The PDK used here is ASAP7 with modified .lib files: the timing, capacitance and power values were changed, while the .lef, .gds and wire RC files are unchanged. All results below are for the modified .lib, and differ from what the original PDK gives.

[config.mk]
export PLATFORM = asap7
export DESIGN_NAME = uart_tx_scheduler
export DESIGN_NICKNAME = d
export VERILOG_FILES = /design/src/rtl/uart_tx_scheduler.sv
export SDC_FILE = /design/constraint.sdc
export NUM_CORES = 1
export LEC_CHECK = 0
export ABC_AREA = 1
export BUFFER_PORTS_ARGS = -buffer_cell BUFx2_ASAP7_75t_R
export CAP_MARGIN = 20
export CORE_UTILIZATION = 40
export CORNER = WC
export CTS_BUF_LIST = BUFx8_ASAP7_75t_R
export DETAILED_ROUTE_END_ITERATION = 10
export GPL_TIMING_DRIVEN = 0
export PLACE_DENSITY = 0.74
export SLEW_MARGIN = 10
export SYNTH_ARGS = -nofsm -noshare
export SYNTH_HDL_FRONTEND = slang
export SYNTH_SLANG_ARGS = --single-unit
export WC_NLDM_LIB_FILES = /design/modified/asap7sc7p5t_AO_RVT_SS_nldm_211120.lib /design/modified/asap7sc7p5t_INVBUF_RVT_SS_nldm_220122.lib /design/modified/asap7sc7p5t_OA_RVT_SS_nldm_211120.lib /design/modified/asap7sc7p5t_SIMPLE_RVT_SS_nldm_211120.lib /design/modified/asap7sc7p5t_SEQ_RVT_SS_nldm_220123.lib
[constraint.sdc]
# times in ps, capacitances in fF
create_clock -name clk_i -period 1030 [get_ports clk_i]
set_input_delay 51.5 -clock clk_i [delete_from_list [all_inputs] [get_ports clk_i]]
set_output_delay 51.5 -clock clk_i [all_outputs]
set_load 1 [all_outputs]
[src/rtl/uart_tx_scheduler.sv]
// Moves words from the TX FIFO into the UART transmitter, one frame at a time.
// Optional CTS flow control is compiled in with `define UART_TX_CTS_FLOW_CONTROL_EN.
module uart_tx_scheduler #(
  parameter int DATA_WIDTH  = 8,
  parameter bit FWFT        = 1'b1,
  parameter int COUNT_WIDTH = 16
) (
  input  logic                   clk_i,
  input  logic                   rst_n_i,
  input  logic                   enable_i,
  input  logic                   fifo_empty_i,
  input  logic [DATA_WIDTH-1:0]  fifo_rd_data_i,
  output logic                   fifo_read_o,
  input  logic                   tx_ready_i,
  input  logic                   tx_done_i,
  input  logic                   cts_n_i,
  output logic                   tx_start_o,
  output logic [DATA_WIDTH-1:0]  tx_data_o,
  output logic                   busy_o,
  output logic [COUNT_WIDTH-1:0] tx_count_o,
  output logic [1:0]             dbg_state_o
);

  localparam logic [1:0] ST_IDLE  = 2'd0;
  localparam logic [1:0] ST_LATCH = 2'd1;
  localparam logic [1:0] ST_START = 2'd2;
  localparam logic [1:0] ST_BUSY  = 2'd3;

  logic [1:0]             r_state;
  logic [1:0]             w_state_nxt;
  logic [DATA_WIDTH-1:0]  r_data;
  logic [COUNT_WIDTH-1:0] r_count;
  logic                   w_cts_ok;
  logic                   w_go;
  logic                   w_pop;
  logic                   w_load;
  logic                   w_frame_done;

`ifdef UART_TX_CTS_FLOW_CONTROL_EN
  logic r_cts_meta;
  logic r_cts_sync;

  // Both flops reset to "deasserted" so no pop can slip out right after reset.
  always_ff @(posedge clk_i or negedge rst_n_i) begin
    if (!rst_n_i) begin
      r_cts_meta <= 1'b1;
      r_cts_sync <= 1'b1;
    end else begin
      r_cts_meta <= cts_n_i;
      r_cts_sync <= r_cts_meta;
    end
  end

  assign w_cts_ok = ~r_cts_sync;
`else
  logic w_unused_cts;

  assign w_unused_cts = cts_n_i;
  assign w_cts_ok     = 1'b1;
`endif

  // Handshakes: a FIFO pop is fifo_read_o for one cycle while the FIFO is
  // non-empty; the transmitter takes a frame on tx_start_o only after
  // reporting tx_ready_i, and closes it with a one-cycle tx_done_i.
  assign w_go  = enable_i & ~fifo_empty_i & tx_ready_i & w_cts_ok;
  assign w_pop = (r_state == ST_IDLE) & w_go;

  // FWFT data is valid alongside the pop; a standard FIFO needs an extra cycle.
  assign w_load       = FWFT ? w_pop : (r_state == ST_LATCH);
  assign w_frame_done = (r_state == ST_BUSY) & tx_done_i;

  always_comb begin
    w_state_nxt = r_state;
    case (r_state)
      ST_IDLE: begin
        if (w_go) begin
          w_state_nxt = FWFT ? ST_START : ST_LATCH;
        end
      end
      ST_LATCH: w_state_nxt = ST_START;
      ST_START: w_state_nxt = ST_BUSY;
      ST_BUSY: begin
        if (tx_done_i) begin
          w_state_nxt = ST_IDLE;
        end
      end
      default: w_state_nxt = ST_IDLE;
    endcase
  end

  always_ff @(posedge clk_i or negedge rst_n_i) begin
    if (!rst_n_i) begin
      r_state <= ST_IDLE;
    end else begin
      r_state <= w_state_nxt;
    end
  end

  always_ff @(posedge clk_i or negedge rst_n_i) begin
    if (!rst_n_i) begin
      r_data <= '0;
    end else if (w_load) begin
      r_data <= fifo_rd_data_i;
    end
  end

  // Wraps silently at the top of its range.
  always_ff @(posedge clk_i or negedge rst_n_i) begin
    if (!rst_n_i) begin
      r_count <= '0;
    end else if (w_frame_done) begin
      r_count <= r_count + COUNT_WIDTH'(1);
    end
  end

  // The pop strobe is gated by reset so it reads 0 while rst_n_i is low.
  assign fifo_read_o = w_pop & rst_n_i;
  assign tx_start_o  = (r_state == ST_START);
  assign busy_o      = (r_state != ST_IDLE);
  assign tx_data_o   = r_data;
  assign tx_count_o  = r_count;
  assign dbg_state_o = r_state;

endmodule
[asap7_excerpts/config.mk]
# Some lines of asap7/config.mk
# A value set with ?= is a default, which the design's own settings replace.
export DONT_USE_CELLS          = *x1p*_ASAP7* *xp*_ASAP7*
export DONT_USE_CELLS          += SDF* ICG*
export PLACE_DENSITY ?= 0.60
export MIN_ROUTING_LAYER       ?= M2
export MIN_CLK_ROUTING_LAYER   ?= M4
export MAX_ROUTING_LAYER       ?= M7
[asap7_excerpts/tech.lef]
# Some lines of asap7/lef/asap7_tech_1x_201209.lef
LAYER M1
  TYPE ROUTING ;
  DIRECTION VERTICAL ;
  PITCH 0.036 ;
  WIDTH 0.018 ;
END M1
LAYER M2
  TYPE ROUTING ;
  DIRECTION HORIZONTAL ;
  WIDTH 0.018 ;
  PITCH 0.045 0.036 ;
END M2
LAYER M3
  TYPE ROUTING ;
  DIRECTION VERTICAL ;
  PITCH 0.036 ;
  WIDTH 0.018 ;
END M3
LAYER M4
  TYPE ROUTING ;
  DIRECTION HORIZONTAL ;
  PITCH 0.048 ;
  WIDTH 0.024 ;
END M4
LAYER M5
  TYPE ROUTING ;
  DIRECTION VERTICAL ;
  PITCH 0.048 ;
  WIDTH 0.024 ;
END M5
LAYER M6
  TYPE ROUTING ;
  DIRECTION HORIZONTAL ;
  PITCH 0.064 ;
  WIDTH 0.032 ;
END M6
LAYER M7
  TYPE ROUTING ;
  DIRECTION VERTICAL ;
  PITCH 0.064 ;
  WIDTH 0.032 ;
  TYPE ROUTING ;
  DIRECTION VERTICAL ;
END M7
# Some lines of asap7/lef/asap7sc7p5t_28_R_1x_220121a.lef
SITE asap7sc7p5t
  CLASS CORE ;
  SIZE 0.054 BY 0.270 ;
END asap7sc7p5t
[asap7_excerpts/setRC.tcl]
# Some lines of asap7/setRC.tcl
# kohm/um and fF/um, for estimates until the routed wires are extracted.
set_layer_rc -layer M2 -resistance 4.62311E-02 -capacitance 1.84542E-01
set_layer_rc -layer M3 -resistance 3.63251E-02 -capacitance 1.53955E-01
set_layer_rc -layer M4 -resistance 2.03083E-02 -capacitance 1.89434E-01
set_layer_rc -layer M5 -resistance 1.93005E-02 -capacitance 1.71593E-01
set_layer_rc -layer M6 -resistance 1.18619E-02 -capacitance 1.76146E-01
set_layer_rc -layer M7 -resistance 1.25311E-02 -capacitance 1.47030E-01
set_wire_rc -signal -resistance 3.23151E-02 -capacitance 1.73323E-01
set_wire_rc -clock -resistance 5.13971E-02 -capacitance 1.44549E-01
[asap7_excerpts/modified/cells.lib]
/* Modified .lib (not the original ASAP7 values) */
/* An excerpt, not the whole library; the values are the modified ones that the flow read. Cells:
   for some kinds of gate, the type with the most total area after synthesis of the first run. Some
   cells of the worst setup path after synthesis of the first run are included. Delay tables are
   given for some arcs of that path, cut to the rows and columns near its slews and loads. Where
   several tables fit an arc's edges, the slowest sets its delay; tables that set no delay on this
   path are left out. Further tables are examples, with their first few index points only. All files
   have the units and conditions of the first. Other cells, attributes and tables are omitted. */
/* /design/modified/asap7sc7p5t_AO_RVT_SS_nldm_211120.lib (modified) */
library (asap7sc7p5t_AO_RVT_SS_nldm_211120) {
  delay_model : table_lookup;
  capacitive_load_unit (1,ff);
  leakage_power_unit : "1pW";
  time_unit : "1ps";
  voltage_unit : "1V";
  nom_voltage : 0.63;
  lu_table_template (delay_template_7x7_x1) {
    variable_1 : input_net_transition;
    variable_2 : total_output_net_capacitance;
  }
  cell (AOI21x1_ASAP7_75t_R) {
    area : 0.11664;
    leakage_power () {
      value : 4684.71;
    }
    pin (Y) {
      direction : output;
      function : "(!A1 * !B) + (!A2 * !B)";
      max_capacitance : 23.04;
      timing () {
        related_pin : "A1";
        timing_sense : negative_unate;
        timing_type : combinational;
        cell_rise (delay_template_7x7_x1) {
          index_1 ("5, 10");
          index_2 ("0.36, 0.72");
          values ( \
            "15.6578, 18.8535", \
            "17.2034, 20.4224" \
          );
        }
      }
    }
    pin (A1) {
      direction : input;
      capacitance : 0.988272;
    }
    pin (A2) {
      direction : input;
      capacitance : 0.849938;
    }
    pin (B) {
      direction : input;
      capacitance : 1.0237;
    }
  }
}
/* /design/modified/asap7sc7p5t_INVBUF_RVT_SS_nldm_220122.lib (modified) */
library (asap7sc7p5t_INVBUF_RVT_SS_nldm_211120) {
  lu_table_template (delay_template_7x7_x1) {
    variable_1 : input_net_transition;
    variable_2 : total_output_net_capacitance;
  }
  cell (BUFx3_ASAP7_75t_R) {
    area : 0.08748;
    leakage_power () {
      value : 5487.97;
    }
    pin (Y) {
      direction : output;
      function : "A";
      max_capacitance : 92.16;
      timing () {
        related_pin : "A";
        timing_sense : positive_unate;
        timing_type : combinational;
        cell_rise (delay_template_7x7_x1) {
          index_1 ("5, 10");
          index_2 ("1.44, 2.88");
          values ( \
            "17.9382, 21.0715", \
            "19.4094, 22.5293" \
          );
        }
      }
    }
    pin (A) {
      direction : input;
      capacitance : 0.470166;
    }
  }
  cell (INVx1_ASAP7_75t_R) {
    area : 0.04374;
    leakage_power () {
      value : 1074.88;
    }
    pin (Y) {
      direction : output;
      function : "!A";
      max_capacitance : 46.08;
    }
    pin (A) {
      direction : input;
      capacitance : 0.572978;
    }
  }
  cell (INVx6_ASAP7_75t_R) {
    area : 0.11664;
    pin (Y) {
      direction : output;
      function : "!A";
      max_capacitance : 368.64;
      timing () {
        related_pin : "A";
        timing_sense : negative_unate;
        timing_type : combinational;
        cell_fall (delay_template_7x7_x1) {
          index_1 ("40, 80, 160, 320");
          index_2 ("5.76, 11.52");
          values ( \
            "27.064, 36.4982", \
            "36.4101, 49.9326", \
            "49.1161, 68.2395", \
            "66.2539, 92.769" \
          );
        }
      }
    }
    pin (A) {
      direction : input;
      capacitance : 3.19959;
    }
  }
}
/* /design/modified/asap7sc7p5t_OA_RVT_SS_nldm_211120.lib (modified) */
library (asap7sc7p5t_OA_RVT_SS_nldm_211120) {
  lu_table_template (delay_template_7x7_x1) {
    variable_1 : input_net_transition;
    variable_2 : total_output_net_capacitance;
  }
  power_lut_template (power_template_7x7_x1) {
    variable_1 : input_transition_time;
    variable_2 : total_output_net_capacitance;
  }
  cell (OAI21x1_ASAP7_75t_R) {
    area : 0.11664;
    leakage_power () {
      value : 4333.91;
    }
    pin (Y) {
      direction : output;
      function : "(!A1 * !A2) + (!B)";
      max_capacitance : 46.08;
      timing () {
        related_pin : "A1";
        timing_sense : negative_unate;
        timing_type : combinational;
        cell_rise (delay_template_7x7_x1) {
          index_1 ("5, 10");
          index_2 ("0.72, 1.44, 2.88");
          values ( \
            "13.6009, 17.8095, 26.0974", \
            "14.8706, 19.0592, 27.4067" \
          );
        }
      }
      internal_power () {
        related_pin : "B";
        when : "(!A1 * A2)";
        rise_power (power_template_7x7_x1) {
          index_1 ("5, 10");
          index_2 ("0.72, 1.44, 2.88");
          values ( \
            "0.314979, 0.31892, 0.322378", \
            "0.30938, 0.313313, 0.318888" \
          );
        }
      }
    }
    pin (A1) {
      direction : input;
      capacitance : 0.760898;
    }
    pin (A2) {
      direction : input;
      capacitance : 0.647032;
    }
    pin (B) {
      direction : input;
      capacitance : 0.863994;
    }
  }
}
/* /design/modified/asap7sc7p5t_SIMPLE_RVT_SS_nldm_211120.lib (modified) */
library (asap7sc7p5t_SIMPLE_RVT_SS_nldm_211120) {
  lu_table_template (delay_template_7x7_x1) {
    variable_1 : input_net_transition;
    variable_2 : total_output_net_capacitance;
  }
  power_lut_template (power_template_7x7_x1) {
    variable_1 : input_transition_time;
    variable_2 : total_output_net_capacitance;
  }
  cell (AND3x1_ASAP7_75t_R) {
    area : 0.08748;
    leakage_power () {
      value : 2774.35;
    }
    pin (Y) {
      direction : output;
      function : "(A * B * C)";
      max_capacitance : 46.08;
      timing () {
        related_pin : "A";
        timing_sense : positive_unate;
        timing_type : combinational;
        cell_rise (delay_template_7x7_x1) {
          index_1 ("5, 10, 20");
          index_2 ("0.72, 1.44, 2.88");
          values ( \
            "44.0137, 52.0204, 65.9109", \
            "45.6751, 53.6346, 67.5648", \
            "49.4833, 57.4663, 71.3867" \
          );
        }
      }
    }
    pin (A) {
      direction : input;
      capacitance : 0.444421;
    }
    pin (B) {
      direction : input;
      capacitance : 0.414018;
    }
    pin (C) {
      direction : input;
      capacitance : 0.413378;
    }
  }
  cell (NAND2x1_ASAP7_75t_R) {
    area : 0.08748;
    leakage_power () {
      value : 2223.38;
    }
    pin (Y) {
      direction : output;
      function : "(!A) + (!B)";
      max_capacitance : 46.08;
      internal_power () {
        related_pin : "B";
        rise_power (power_template_7x7_x1) {
          index_1 ("5, 10");
          index_2 ("0.72, 1.44");
          values ( \
            "0.171866, 0.177241", \
            "0.164807, 0.171538" \
          );
        }
      }
    }
    pin (A) {
      direction : input;
      capacitance : 0.675176;
    }
    pin (B) {
      direction : input;
      capacitance : 0.674844;
    }
  }
  cell (NAND3x2_ASAP7_75t_R) {
    area : 0.2916;
    pin (Y) {
      direction : output;
      function : "(!A) + (!B) + (!C)";
      max_capacitance : 92.16;
      timing () {
        related_pin : "B";
        timing_sense : negative_unate;
        timing_type : combinational;
        cell_rise (delay_template_7x7_x1) {
          index_1 ("40, 80, 160");
          index_2 ("5.76, 11.52");
          values ( \
            "36.7359, 52.3548", \
            "48.8817, 64.5828", \
            "66.718, 87.4628" \
          );
        }
      }
    }
    pin (A) {
      direction : input;
      capacitance : 1.80109;
    }
    pin (B) {
      direction : input;
      capacitance : 1.75877;
    }
    pin (C) {
      direction : input;
      capacitance : 1.61058;
    }
  }
  cell (NOR2x1_ASAP7_75t_R) {
    area : 0.08748;
    leakage_power () {
      value : 2934.99;
    }
    pin (Y) {
      direction : output;
      function : "(!A * !B)";
      max_capacitance : 46.08;
      timing () {
        related_pin : "B";
        timing_sense : negative_unate;
        timing_type : combinational;
        cell_fall (delay_template_7x7_x1) {
          index_1 ("40, 80");
          index_2 ("0.72, 1.44");
          values ( \
            "20.8037, 26.0597", \
            "28.1728, 35.5729" \
          );
        }
      }
    }
    pin (A) {
      direction : input;
      capacitance : 0.78037;
    }
    pin (B) {
      direction : input;
      capacitance : 0.793193;
    }
  }
  cell (TIEHIx1_ASAP7_75t_R) {
    area : 0.04374;
    leakage_power () {
      value : 2.38118;
    }
    pin (H) {
      direction : output;
      function : "1";
    }
  }
  cell (XOR2x1_ASAP7_75t_R) {
    area : 0.17496;
    leakage_power () {
      value : 8688.63;
    }
    pin (Y) {
      direction : output;
      function : "(A * !B) + (!A * B)";
      max_capacitance : 46.08;
    }
    pin (A) {
      direction : input;
      capacitance : 1.19644;
    }
    pin (B) {
      direction : input;
      capacitance : 1.20298;
    }
  }
  cell (XOR2x2_ASAP7_75t_R) {
    area : 0.16038;
    pin (Y) {
      direction : output;
      function : "(A * !B) + (!A * B)";
      max_capacitance : 92.16;
      timing () {
        related_pin : "A";
        timing_sense : negative_unate;
        timing_type : combinational;
        when : "B";
        cell_rise (delay_template_7x7_x1) {
          index_1 ("20, 40");
          index_2 ("1.44, 2.88, 5.76");
          values ( \
            "78.7683, 87.7596, 103.264", \
            "87.9741, 96.9541, 112.455" \
          );
        }
      }
    }
    pin (A) {
      direction : input;
      capacitance : 0.720167;
    }
    pin (B) {
      direction : input;
      capacitance : 0.765983;
    }
  }
}
/* /design/modified/asap7sc7p5t_SEQ_RVT_SS_nldm_220123.lib (modified) */
library (asap7sc7p5t_SEQ_RVT_SS_nldm_220123) {
  lu_table_template (delay_template_7x7) {
    variable_1 : input_net_transition;
    variable_2 : total_output_net_capacitance;
  }
  power_lut_template (passive_power_template_7x1) {
    variable_1 : input_transition_time;
  }
  cell (DFFASRHQNx1_ASAP7_75t_R) {
    area : 0.37908;
    leakage_power () {
      value : 6887.55;
    }
    pin (QN) {
      direction : output;
      function : "IQN";
      max_capacitance : 46.08;
      timing () {
        related_pin : "CLK";
        timing_sense : non_unate;
        timing_type : rising_edge;
        cell_rise (delay_template_7x7) {
          index_1 ("5, 10");
          index_2 ("5.76, 11.52");
          values ( \
            "177.815, 235.617", \
            "180.575, 238.381" \
          );
        }
      }
    }
    pin (CLK) {
      direction : input;
      capacitance : 0.381904;
      internal_power () {
        when : "(!D * !RESETN * !SETN * !QN)";
        rise_power (passive_power_template_7x1) {
          index_1 ("5, 10, 20");
          values ( \
            "0.227127, 0.225445, 0.22278" \
          );
        }
      }
    }
    pin (D) {
      direction : input;
      capacitance : 0.464474;
    }
    pin (RESETN) {
      direction : input;
      capacitance : 0.619542;
    }
    pin (SETN) {
      direction : input;
      capacitance : 0.903241;
    }
    ff (IQN,IQNN) {
      clear : "!SETN";
      clocked_on : "CLK";
      next_state : "!D";
      preset : "!RESETN";
    }
  }
}
(results with the modified .lib)
* Use of the excerpt's cells after synthesis of the first run
** Cells by type
- DFFASRHQNx1 :: number 26, area 9.856 um^2
- NAND2x1 :: number 46, area 4.024 um^2
- OAI21x1 :: number 16, area 1.866 um^2
- NOR2x1 :: number 18, area 1.575 um^2
- INVx1 :: number 33, area 1.443 um^2
- NAND3x2 :: number 2, area 0.583 um^2
- XOR2x1 :: number 2, area 0.350 um^2
- XOR2x2 :: number 2, area 0.321 um^2
- AND3x1 :: number 3, area 0.262 um^2
- BUFx3 :: number 2, area 0.175 um^2
- AOI21x1 :: number 1, area 0.117 um^2
- INVx6 :: number 1, area 0.117 um^2
- TIEHIx1 :: number 1, area 0.044 um^2
- types not in the excerpt (10) :: number 34, area 4.097 um^2
- all cells :: number 187, area 24.830 um^2

* Slew, load and delay along the worst setup path after synthesis of the first run
Ideal clock, no wire load.
** Start of the path
- Path kind :: reg-to-reg
- Launch clock arrival :: 0.0 ps
** Arcs
- DFFASRHQNx1 :: timing arc CLK->QN, transitions rise->rise, slew at the input 0.0 ps, fanout 4, load 6.09 fF, arc delay 178.4 ps, output arrival 178.4 ps
- INVx6 :: timing arc A->Y, transitions rise->fall, slew at the input 156.9 ps, fanout 3, load 3.35 fF, arc delay 40.7 ps, output arrival 219.1 ps
- NAND3x2 :: timing arc B->Y, transitions fall->rise, slew at the input 49.4 ps, fanout 8, load 7.57 fF, arc delay 44.5 ps, output arrival 263.6 ps
- NOR2x1 :: timing arc B->Y, transitions rise->fall, slew at the input 60.5 ps, fanout 2, load 1.40 fF, arc delay 30.5 ps, output arrival 294.1 ps
- XOR2x2 :: timing arc A->Y, transitions fall->rise, slew at the input 29.9 ps, fanout 1, load 0.46 fF, arc delay 77.2 ps, output arrival 371.4 ps
** End of the path
- Arrival :: 371.4 ps
- Required time :: 975.2 ps
- Path slack :: 603.9 ps

(results with the modified .lib)
==> summary.txt, run 1 <==
Pwr
  • Int Pwr: ~0.000065 W
  • Clock power frac: 0.135
  • Total net switching power: 0.0000397 W
  • Sw Ratio: 0.378
  • Maximum VDD drop: between 0.0009 and 0.001 V
  • Cell Pwr Density: 3370 nW/µm²
  • Register share of total power: 0.414
  • Pwr Total: 0.000105 W
  • Comb power frac: 0.452
  • Leak: roughly 570 nW

Routing
  • Routed WL: a little over 400 µm
  • DR iter-0 viols: 47
  • Wire per inst: ~1.3 µm
  • ANT nets after route: 0
  • Drc violations: 0
  • DR vias: ~1600
  • Via density: approximately 5
  • Drt first pass iters: 2

Finish
  • Share of cells above drive strength 1: 0.295
  • # nets final: 275
  • ANT cells: 0
  • Area delta synth->final: 25.7%

Yosys
  • Top cells by count, synth: 46 x NAND2x1, 33 x INVx1, 26 x DFFASRHQNx1, 18 x NOR2x1, 16 x OAI21x1
  • Syn. warnings: 1
  • Avg Cell Area, Syn: ~0.13 µm²
  • Flops & latches, synth: 26
  • Post-synth top area share: 0.397
  • Cell variety after synth: 23
  • Most frequent cell after synthesis: NAND2x1
  • Prevailing post-synth register cell: DFFASRHQNx1
  • Sequential-to-total area share from yosys stat: 0.397
  • Synth area leaders: DFFASRHQNx1 40%, NAND2x1 16%, OAI21x1 7.5%, NOR2x1 6.3%, INVx1 5.8%
  • Ys async rst share: 1.00
  • Gate Count Post-Synth: 187
  • Netlist Area Pre-Place: 24.8 µm²
  • Area leader, netlist: DFFASRHQNx1

Timing
  • Peak Freq: ~2100 MHz
  • Period utilization: 0.461
  • Setup TNS: 0 ps
  • Max-slew violations: 0
  • Worst Clk Skew: around 2.6 ps
  • Final hold vios: 0
  • Period minus WS final: 475 ps
  • Final setup fails: 0
  • Slew headroom: 0.472
  • Least-Margin Pin Slew: 169 ps
  • Unrepaired setup endpoints after global routing: no

Placement
  • # port buffers: 42
  • Hpwl dp: about 340 µm
  • Placer Congestion: 0.502

Global routing
  • M2 GRT Util: 0.114
  • GRT overflow: 0
  • Vias in the first global route: between 1500 and 2000
  • GR Util M3: 0.112
  • Largest net degree at the start of global routing: 28
  • M4 Use GR: 0.0306
  • First-pass GRT wire length: a little over 700 µm
  • GRT Util Overall: 0.0551
  • Gr busiest metal: M2

CTS
  • CTS Sinks: 26
  • Hold_buf cts: 1
  • TritonCTS clock tree: done
  • Post-CTS Setup Inserts: 0
  • TritonCTS Buffers: 3
  • Clk Tree Root Cell: BUFx8
  • CTS resizes: 0
  • Worst skew pair latency: around 52 ps
  • Clock slew at reported path FFs: 20 ps
  • Clock tree buffer depth: 2
  • H-tree Lvls: 1

Min path
  • Worst Hold Class: in -> async

Critical path
  • CP max stage cell: DFFASRHQNx1
  • Startpoint Class: register
  • Largest stage delay, worst path: about 200 ps
  • CP dominant cell by count: BUFx2
  • Worst path cell trace: NAND2x1, INVx2, AND3x1, BUFx2, BUFx2
  • CP arrival: 423 ps
  • Worst path required time: around 980 ps
  • CP Capture Type: output pin
  • Top cell family by delay on the critical path: flip-flops
  • CP Class: reg -> out
  • CP bufs+invs: 3
  • Crit Path Max Fanout: 4

Floorplan
  • Top-Level Pins: 44
  • Num rows: 28
  • Die area: 97.6 µm²
  • Die height: between 9 and 10 µm
  • CORE AREA: approximately 60 µm²
  • Die width: 9.88 µm
  • Initial Utilization: 0.419

Run status
  • Status: finished, final reports clean

Run
  • Max Cap Viol: 0
## registers in the layout, summed over array words and instances (netlist names)
name	count
tx_count_o	16
tx_data_o	8
dbg_state_o	2
## placed cells by master, fill, tap and decap left out, drive strengths merged
cell type / instances
OAI21: 16
AND3: 3
NOR2: 19
AOI21: 1
XOR2: 4
NOR3: 5
NAND2: 52
BUF: 49
NAND3: 9
TIEHI: 26
INV: 48
DFFASRHQN: 26
## stage by stage
| stage | cell area (µm²) | hold slack, ps | util | instances | setup slack [ps] |
|---|---|---|---|---|---|
| 6_report | 31.2 | 7.72 | 0.527 | 314 | 555 |
| 5_1_grt | 31.2 | 9.42 | 0.527 | 314 | 545 |
| 4_1_cts | 31.2 | 9.79 | 0.527 | 314 | 554 |
| 3_5_place_dp | 30.6 | 58.5 | 0.517 | 310 | 582 |
| 3_3_place_gp | 30.6 | 58.8 | 0.517 | 310 | 583 |
| 2_1_floorplan | 25.9 | 9.41 | - | 212 | 604 |
## power by group through the flow
stage / Sequential [W] / Combinational (W) / Clock (W)
after floorplan: 0.0000431 / 0.0000341 / 0
after detailed placement: 0.0000441 / 0.0000481 / 0
after global placement: 0.0000438 / 0.0000476 / 0
after CTS: 0.0000435 / 0.0000484 / 0.0000145
after global routing: 0.0000441 / 0.0000509 / 0.0000150
final: 0.0000435 / 0.0000475 / 0.0000142
## layer usage
| metal | routed length, µm | up-vias |
|---|---|---|
| M1 | - | 655 |
| M2 | 157 | 825 |
| M3 | 195 | 68 |
| M4 | 44 | 16 |
| M5 | 9 | 0 |
| M6 | 0 | 0 |
| M7 | 0 | - |
## worst paths after layout
path / slack [ps] / startpoint / end / cells after the start
worst max-delay path: 555 / dbg_state_o[1] / fifo_read_o / 5
max in group asynchronous: 976 / rst_n_i / tx_count_o[7] / 2
worst max register to register: 586 / dbg_state_o[1] / tx_count_o[6] / 6
worst min register to register: 134 / tx_data_o[1] / tx_data_o[1] / 3
worst min-delay path: 8 / rst_n_i / tx_count_o[11] / 2
min in group clk_i: 10 / fifo_rd_data_i[3] / tx_data_o[3] / 3
## cell families (layout without fill, tap and decap cells)
kind of cell,count (synthesis),in the layout,synth area share
buf+inv,51,97,0.111
compound gates,17,17,0.0799
other cells,1,26,0.00176
flops,26,26,0.397
xor+xnor,4,4,0.0270
simple gates,88,88,0.383
## layout make-up
type	instances	area, µm²
fill	333	28.0
buffer	3	0.248
tap	56	1.63
inverter	48	2.51
tie	26	1.14
timing repair buffer	43	3.13
multi-input combinational	109	12.2
sequential	26	9.86
clock buffer	3	0.525
(Power assumes the default switching activity.)
==> run 2: changes to the inputs <==
ABC_AREA = 0   (was 1)
PLACE_DENSITY = 0.77   (was 0.74)
clock period = 470 ps   (was 1030 ps; I/O delays follow)
(results with the modified .lib)
==> run 2 against run 1 <==
Compared with the run above: the run now ends with negative setup slack unresolved; utilization rose by 7.3 points; via count is 16% lower; die area decreased by 21%; critical path depth unchanged; critical endpoint is now tx_count_o[12]; synthesized cell count down 35%; combinational power up 91%.
==> summary.txt, run 2 <==
Routing
  • Routed WL: 346 µm (was 406 µm)
  • DR WL M4: 43 µm (was 44 µm)
  • Drt first pass iters: 3 (was 2)
  • ANT nets after route: 0 (unchanged)
  • DR vias: 1306 (was 1564)
  • Sum of routed wire segments on M2: 136 µm (was 157 µm)
  • Wire per inst: 1.34 µm (was 1.29 µm)
  • Drc violations: 0 (unchanged)
  • M3 wire len: 152 µm (was 195 µm)
  • Via density: 5.06 (was 4.98)
  • DR iter-0 viols: 15 (was 47)

Placement
  • DP Worst Slack: -43.4 ps (was 582 ps)
  • Placer Congestion: 0.503 (was 0.502)
  • # port buffers: 42 (unchanged)
  • Hpwl dp: 253 µm (was 337 µm)

Critical path
  • Internal reg-to-reg setup slack: -14 ps (was 586 ps)
  • Worst path required time: 482 ps (was 979 ps)
  • Startpoint Class: register (unchanged)
  • CP bufs+invs: 1 (was 3)
  • CP arrival: 496 ps (was 423 ps)
  • Worst reg-to-reg path cell count: 5 (was 6)
  • CP startpoint: tx_count_o[2] (was dbg_state_o[1])
  • Largest stage delay, worst path: 152 ps (was 200 ps)
  • Levels on crit path: 5 (unchanged)
  • Worst path cell trace: OR4x1, OR4x1, BUFx3, OR3x1, XNOR2x2 (was NAND2x1, INVx2, AND3x1, BUFx2, BUFx2)
  • Crit Path Max Fanout: 6 (was 4)
  • CP Class: reg -> reg (was reg -> out)
  • Top cell family by delay on the critical path: simple AND/OR/NAND/NOR gates (was flip-flops)
  • CP max stage cell: DFFASRHQNx1 (unchanged)
  • Capture point of the worst reg-to-reg path: tx_count_o[12] (was tx_count_o[6])
  • CP Capture Type: register (was output pin)
  • CP dominant cell by count: OR4x1 (was BUFx2)
  • Worst setup path endpoint: tx_count_o[12] (was fifo_read_o)
  • RR Startpoint: tx_count_o[2] (was dbg_state_o[1])

Global routing
  • First-pass GRT wire length: 558 µm (was 713 µm)
  • GRT overflow: 0 (unchanged)
  • Vias in the first global route: 1232 (was 1653)
  • GRT Util Overall: 0.0572 (was 0.0551)
  • Largest net degree at the start of global routing: 27 (was 28)

Timing
  • Period utilization: 1.03
  • Max-slew violations: 0 (unchanged)
  • Peak Freq: 2070 MHz
  • Post-route worst setup slack: -13.8 ps (was 555 ps)
  • Unrepaired setup endpoints after global routing: yes (was no)
  • Final hold vios: 0 (unchanged)
  • Slew headroom: 0.600 (was 0.472)
  • Least-Margin Pin Slew: 128 ps (was 169 ps)
  • Period minus WS final: slightly below 500 ps
  • Worst Clk Skew: 2.68 ps (was 2.57 ps)
  • Final setup fails: 6 (was 0)

Pwr
  • Pwr Total: 0.000221 W (was 0.000105 W)
  • Cell Pwr Density: 8480 nW/µm² (was 3370 nW/µm²)
  • Leak: 440 nW (was 566 nW)
  • Maximum VDD drop: 0.00187 V (was 0.000969 V)

Run status
  • Status: finished, violations left (was finished, final reports clean)
  • Failing checks: negative setup slack

Finish
  • ANT cells: 0 (unchanged)
  • Commonest cells after routing, fill and taps aside: 56 x BUFx2, 28 x INVx1, 26 x DFFASRHQNx1, 26 x TIEHIx1, 9 x BUFx3 (was 46 x NAND2x1, 44 x BUFx2, 33 x INVx1)
  • # nets final: 226 (was 275)
  • Filler cells: 242 (was 333)
  • Area delta synth->final: 42.4% (was 25.7%)
  • Max reg flops: 16 (unchanged)
  • Core Util, Final: 0.600 (was 0.527)
  • Share of cells above drive strength 1: 0.395 (was 0.295)
  • Commonest non-fill, non-tap cell in the layout: BUFx2 (was NAND2x1)

Yosys
  • Prevailing post-synth register cell: DFFASRHQNx1 (unchanged)
  • Most frequent cell after synthesis: INVx1 (was NAND2x1)
  • Compound-gate portion of the synthesized area: 0.0686 (was 0.0799)
  • Gate Count Post-Synth: 121 (was 187)
  • Avg Cell Area, Syn: 0.151 µm² (was 0.133 µm²)
  • Largest family of logic cells by synthesized area: simple AND/OR/NAND/NOR gates (unchanged)
  • Flops & latches, synth: 26 (unchanged)
  • Netlist Area Pre-Place: 18.3 µm² (was 24.8 µm²)
  • Cell variety after synth: 19 (was 23)
  • Synth area leaders: DFFASRHQNx1 54%, XNOR2x1 7.7%, INVx1 6.7%, OR4x1 4.5%, XNOR2x2 4.4% (was DFFASRHQNx1 40%, NAND2x1 16%, OAI21x1 7.5%, NOR2x1 6.3%, INVx1 5.8%)
  • Ys async rst share: 1.00 (unchanged)
  • Sequential-to-total area share from yosys stat: 0.539 (was 0.397)
  • Fraction of the mapped netlist area in adder cells: 0 (unchanged)
  • Syn. warnings: 1 (unchanged)
  • Top cells by count, synth: 28 x INVx1, 26 x DFFASRHQNx1 (was 46 x NAND2x1, 33 x INVx1, 26 x DFFASRHQNx1, 18 x NOR2x1, 16 x OAI21x1)
  • Simple-Gate Fraction of Synth Area: 0.182 (was 0.383)
  • XOR/XNOR share of the synthesized area: 0.120 (was 0.0270)
  • Post-synth top area share: 0.539 (was 0.397)
  • Area leader, netlist: DFFASRHQNx1 (unchanged)

Floorplan
  • Die width: 8.76 µm (was 9.88 µm)
  • Num rows: 24 (was 28)
  • Top-Level Pins: 44 (unchanged)
  • Initial Utilization: 0.421 (was 0.419)
  • CORE AREA: 43.4 µm² (was 59.2 µm²)
  • Die area: 76.7 µm² (was 97.6 µm²)
  • Die height: 8.76 µm (was 9.88 µm)

CTS
  • Worst skew pair latency: 53 ps (was 52 ps)
  • Clock slew at reported path FFs: 21 ps (was 20 ps)
  • H-tree Lvls: 1 (unchanged)
  • Clk Tree Root Cell: BUFx8 (unchanged)
  • TritonCTS Buffers: 3 (unchanged)
  • TritonCTS clock tree: done (unchanged)
  • CTS Sinks: 26 (unchanged)
  • Clock tree buffer depth: 2 (unchanged)

Run
  • Max Cap Viol: 0 (unchanged)

Min path
  • Worst Hold Class: in -> async (unchanged)
-- run 2: changes by cell type after synthesis, sizes merged, moves of 5 or more --
| cell | delta |
|---|---|
| INV | -20 |
| OR3 | +6 |
| XNOR2 | +13 |
| OAI21 | -13 |
| NAND3 | -9 |
| AND2 | +5 |
| AO21 | +8 |
| NOR3 | -5 |
| NOR2 | -11 |
| OR4 | +8 |
| NAND2 | -51 |
-- run 2: worst min path at each step --
| stage | slack, ps | to | cells after the start | from |
|---|---|---|---|---|
| after floorplan | -19 | dbg_state_o[0] | 0 | rst_n_i |
| after global placement | 30 | tx_count_o[1] | 1 | rst_n_i |
| after detailed placement | 30 | tx_count_o[1] | 1 | rst_n_i |
| after CTS | 3 | tx_count_o[1] | 3 | rst_n_i |
| after global routing | 5 | tx_count_o[1] | 3 | rst_n_i |
| final | 0.4 | tx_count_o[13] | 3 | rst_n_i |
-- run 2: area by class of cell --
cell class	instances	area, µm²	share of cell area
buffer	5	0.379	0.0146
clock buffer	3	0.525	0.0202
clock inverter	1	0.0729	0.00280
inverter	28	1.22	0.0470
multi-input combinational	61	6.95	0.267
sequential	26	9.86	0.378
tap	48	1.40	0.0538
tie	26	1.14	0.0437
timing repair buffer	60	4.49	0.172
-- run 2: what timing repair did --
| action | in CTS | in global routing |
|---|---|---|
| setup endpoints to repair | 20 | 10 |
| setup buffers | 7 | 1 |
| hold buffers | 10 | 0 |
| pin swaps | 4 | 4 |
| gates resized for setup | 1 | 0 |
| endpoints found under the hold margin | 34 | 0 |
-- run 2: cells by family after synthesis --
family	Yosys count
DFF	26
buffers and inverters	33
other	1
and+or+nand+nor	35
AOI/OAI and AO/OA	13
xor gates and xnor gates	13
-- run 2: worst register-to-register path, stage delays in order, from the launching register on --
cell         delay (ps)
DFFASRHQNx1         152
OR4x1                80
OR4x1                62
BUFx3                30
OR3x1                52
XNOR2x2              67
-- run 2: per-stage QoR --
| stage | hold WS (ps) | area [µm²] | instances | setup TNS, ps |
|---|---|---|---|---|
| global placement | 29.5 | 23.8 | 236 | -324 |
| global route | 4.82 | 26.0 | 258 | -136 |
| detailed placement | 29.9 | 23.8 | 236 | -399 |
| floorplan | -18.6 | 19.4 | 146 | -133 |
| CTS | 2.84 | 26.0 | 257 | -44.1 |
| finish | 0.434 | 26.0 | 258 | -61.4 |
-- run 2: layer usage --
layer	GRT usage	vias up	share of wire
M7	0	-	0
M6	0	0	0
M5	0.0241	0	0.040
M4	0.0257	18	0.12
M3	0.101	68	0.44
M2	0.132	701	0.39
M1	-	519	-
-- run 2: power breakdown --
group | internal (W) | switching, W | leakage, nW
registers | 0.0000836 | 0.0000141 | 114
logic | 0.0000520 | 0.0000386 | 306
clock network | 0.0000177 | 0.0000142 | 20.8
==> run 3: changes to the inputs <==
CELL_PAD_IN_SITES_DETAIL_PLACEMENT = 0   (was not set)
CELL_PAD_IN_SITES_GLOBAL_PLACEMENT = 1   (was not set)
PLACE_DENSITY = 0.91   (was 0.77)
(results with the modified .lib)
==> run 3 against run 2 <==
Compared with the run above: the run ends with negative hold slack, negative setup slack unresolved; routed wire length is 6.9% higher; die area unchanged; via count is 4.7% higher; setup slack improved by 0.58 ps; flip-flop and latch count is the same; final cell count rose by 2.3%; count of clock-buffer cells in the layout unchanged; worst hold slack got worse by 1.0 ps; non-clock buffer count is 6 higher; maximum frequency grew 0.12%; clock skew increased by 0.092 ps; critical path type unchanged; critical endpoint unchanged.
==> summary.txt, run 3 (synthesis results as in run 2) <==
Floorplan
  • Initial Utilization: 0.421 (unchanged)
  • CORE AREA: 43.4 µm² (unchanged)
  • Num rows: 24 (unchanged)
  • Die area: 76.7 µm² (unchanged)
  • Top-Level Pins: 44 (unchanged)
  • Die height: 8.76 µm (unchanged)
  • Die width: 8.76 µm (unchanged)

Timing
  • Peak Freq: 2070 MHz (about the same)
  • Max-slew violations: 0 (unchanged)
  • Final setup fails: 8 (was 6)
  • Least-Margin Pin Slew: 132 ps (was 128 ps)
  • Slew headroom: 0.589 (was 0.600)
  • Period utilization: 1.03 (about the same)
  • WHS: -0.596 ps (was 0.434 ps)
  • Final hold vios: 2 (was 0)
  • Unrepaired setup endpoints after global routing: yes (unchanged)
  • Worst Clk Skew: 2.77 ps (was 2.68 ps)
  • Period minus WS final: 483 ps (was 484 ps)
  • Post-route worst setup slack: -13.2 ps (was -13.8 ps)

Global routing
  • GRT Util Overall: 0.0612 (was 0.0572)
  • Largest net degree at the start of global routing: 27 (unchanged)
  • Vias in the first global route: 1326 (was 1232)
  • First-pass GRT wire length: 597 µm (was 558 µm)
  • GRT overflow: 0 (unchanged)

CTS
  • TritonCTS Buffers: 3 (unchanged)
  • Worst skew pair latency: 53 ps (about the same)
  • Clock tree buffer depth: 2 (unchanged)
  • Clock slew at reported path FFs: 21 ps (about the same)
  • Clk Tree Root Cell: BUFx8 (unchanged)
  • TritonCTS clock tree: done (unchanged)
  • H-tree Lvls: 1 (unchanged)
  • CTS Sinks: 26 (unchanged)

Pwr
  • Register share of total power: 0.436 (was 0.443)
  • Int Pwr: 0.000155 W (was 0.000153 W)
  • Total net switching power: 0.0000690 W (was 0.0000670 W)
  • Comb power frac: 0.419 (was 0.412)
  • Sw Ratio: 0.307 (was 0.303)
  • Clock power frac: 0.145 (about the same)
  • Cell Pwr Density: 8470 nW/µm² (was 8480 nW/µm²)
  • Leak: 470 nW (was 440 nW)
  • Maximum VDD drop: 0.00170 V (was 0.00187 V)

Routing
  • M3 wire len: 175 µm (was 152 µm)
  • DR vias: 1368 (was 1306)
  • Drt first pass iters: 3 (unchanged)
  • Drc violations: 0 (unchanged)
  • Routed WL: 370 µm (was 346 µm)
  • Sum of routed wire segments on M2: 134 µm (was 136 µm)
  • Wire per inst: 1.40 µm (was 1.34 µm)
  • Top sig layer: M5 (unchanged)
  • DR iter-0 viols: 31 (was 15)
  • DR WL M4: 45 µm (was 43 µm)
  • ANT nets after route: 0 (unchanged)
  • Via density: 5.18 (was 5.06)

Placement
  • # port buffers: 42 (unchanged)
  • Hpwl dp: 266 µm (was 253 µm)
  • Dpl cells: 236 (unchanged)
  • Placer Congestion: 0.513 (was 0.503)

Critical path
  • CP arrival: 495 ps (was 496 ps)
  • Internal reg-to-reg setup slack: -13 ps (was -14 ps)
  • CP Class: reg -> reg (unchanged)
  • Crit Path Max Fanout: 7 (was 6)
  • Startpoint Class: register (unchanged)
  • CP Capture Type: register (unchanged)
  • Worst path required time: 481 ps (was 482 ps)

Finish
  • # nets final: 232 (was 226)
  • Filler cells: 237 (was 242)
  • Share of cells above drive strength 1: 0.412 (was 0.395)
  • Commonest cells after routing, fill and taps aside: 56 x BUFx2, 28 x INVx1, 26 x DFFASRHQNx1, 26 x TIEHIx1, 15 x BUFx3 (was 56 x BUFx2, 28 x INVx1, 26 x DFFASRHQNx1, 26 x TIEHIx1, 9 x BUFx3)
  • Non-Filler Instances: 264 (was 258)
  • Area delta synth->final: 45.3% (was 42.4%)
  • Max reg flops: 16 (unchanged)
  • ANT cells: 0 (unchanged)
  • Commonest non-fill, non-tap cell in the layout: BUFx2 (unchanged)

Run status
  • Status: finished, violations left (unchanged)
  • Failing checks: negative hold slack, negative setup slack (was negative setup slack)

Run
  • Max Cap Viol: 0 (unchanged)

Min path
  • Worst Hold Class: in -> async (unchanged)
## run 3: changes by cell type in the layout (fill, tap and decap cells not counted)
| cell | before | now |
|---|---|---|
| BUFx3 | 9 | 15 |
## run 3: per-layer routing
metal | GRT usage | vias up
M7 | 0 | -
M6 | 0 | 0
M5 | 0.0275 | 0
M4 | 0.0327 | 19
M3 | 0.121 | 79
M2 | 0.121 | 741
M1 | - | 529
## run 3: repair_timing
item | CTS | global route
hold endpoints to repair | 34 | 0
hold buffers | 10 | 0
pin swaps | 2 | 2
endpoints found under the setup margin | 18 | 10
gates resized for setup | 1 | 0
setup buffers | 8 | 6
## run 3: power by group through the flow
stage                     registers (W)  clock network (W)  logic (W)
after CTS                     0.0000978          0.0000332  0.0000939
after global routing          0.0000993          0.0000345   0.000100
after floorplan               0.0000986                  0  0.0000509
after global placement         0.000101                  0  0.0000792
final                         0.0000980          0.0000326  0.0000943
after detailed placement       0.000101                  0  0.0000803
## run 3: worst max-delay path: stages (launching register included)
cell,delay [ps]
DFFASRHQNx1,150
OR4x1,78
OR4x1,63
BUFx3,31
OR3x1,52
XNOR2x2,67
## run 3: final timing paths
check | from | to | depth (start not counted)
min reg2reg | tx_data_o[3] | tx_data_o[3] | 2
min in group clk_i | fifo_rd_data_i[0] | tx_data_o[0] | 3
max in group asynchronous | rst_n_i | tx_data_o[7] | 3
max reg2reg | tx_count_o[1] | tx_count_o[12] | 5
min | rst_n_i | dbg_state_o[0] | 3
max | tx_count_o[1] | tx_count_o[12] | 5
## run 3: area by class of cell
type                       count  area (µm²)  share of cell area
tie                           26        1.14              0.0428
clock buffer                   3       0.525              0.0198
buffer                         5       0.379              0.0143
clock inverter                 1      0.0729             0.00274
inverter                      28        1.22              0.0461
multi-input combinational     61        6.95               0.262
tap                           48        1.40              0.0527
timing repair buffer          66        5.02               0.189
sequential                    26        9.86               0.371
## run 3: stage by stage
stage	TNS, ps	instance area [µm²]	util	power (W)	worst slack (ps)
floorplan	-133	19.4	-	0.000149	-27.5
detailed placement	-336	23.8	0.549	0.000182	-45.5
global route	-166	26.6	0.612	0.000234	-25.1
global placement	-286	23.8	0.549	0.000180	-42.1
CTS	-49.9	26.0	0.600	0.000225	-11.2
finish	-64.9	26.6	0.612	0.000225	-13.2
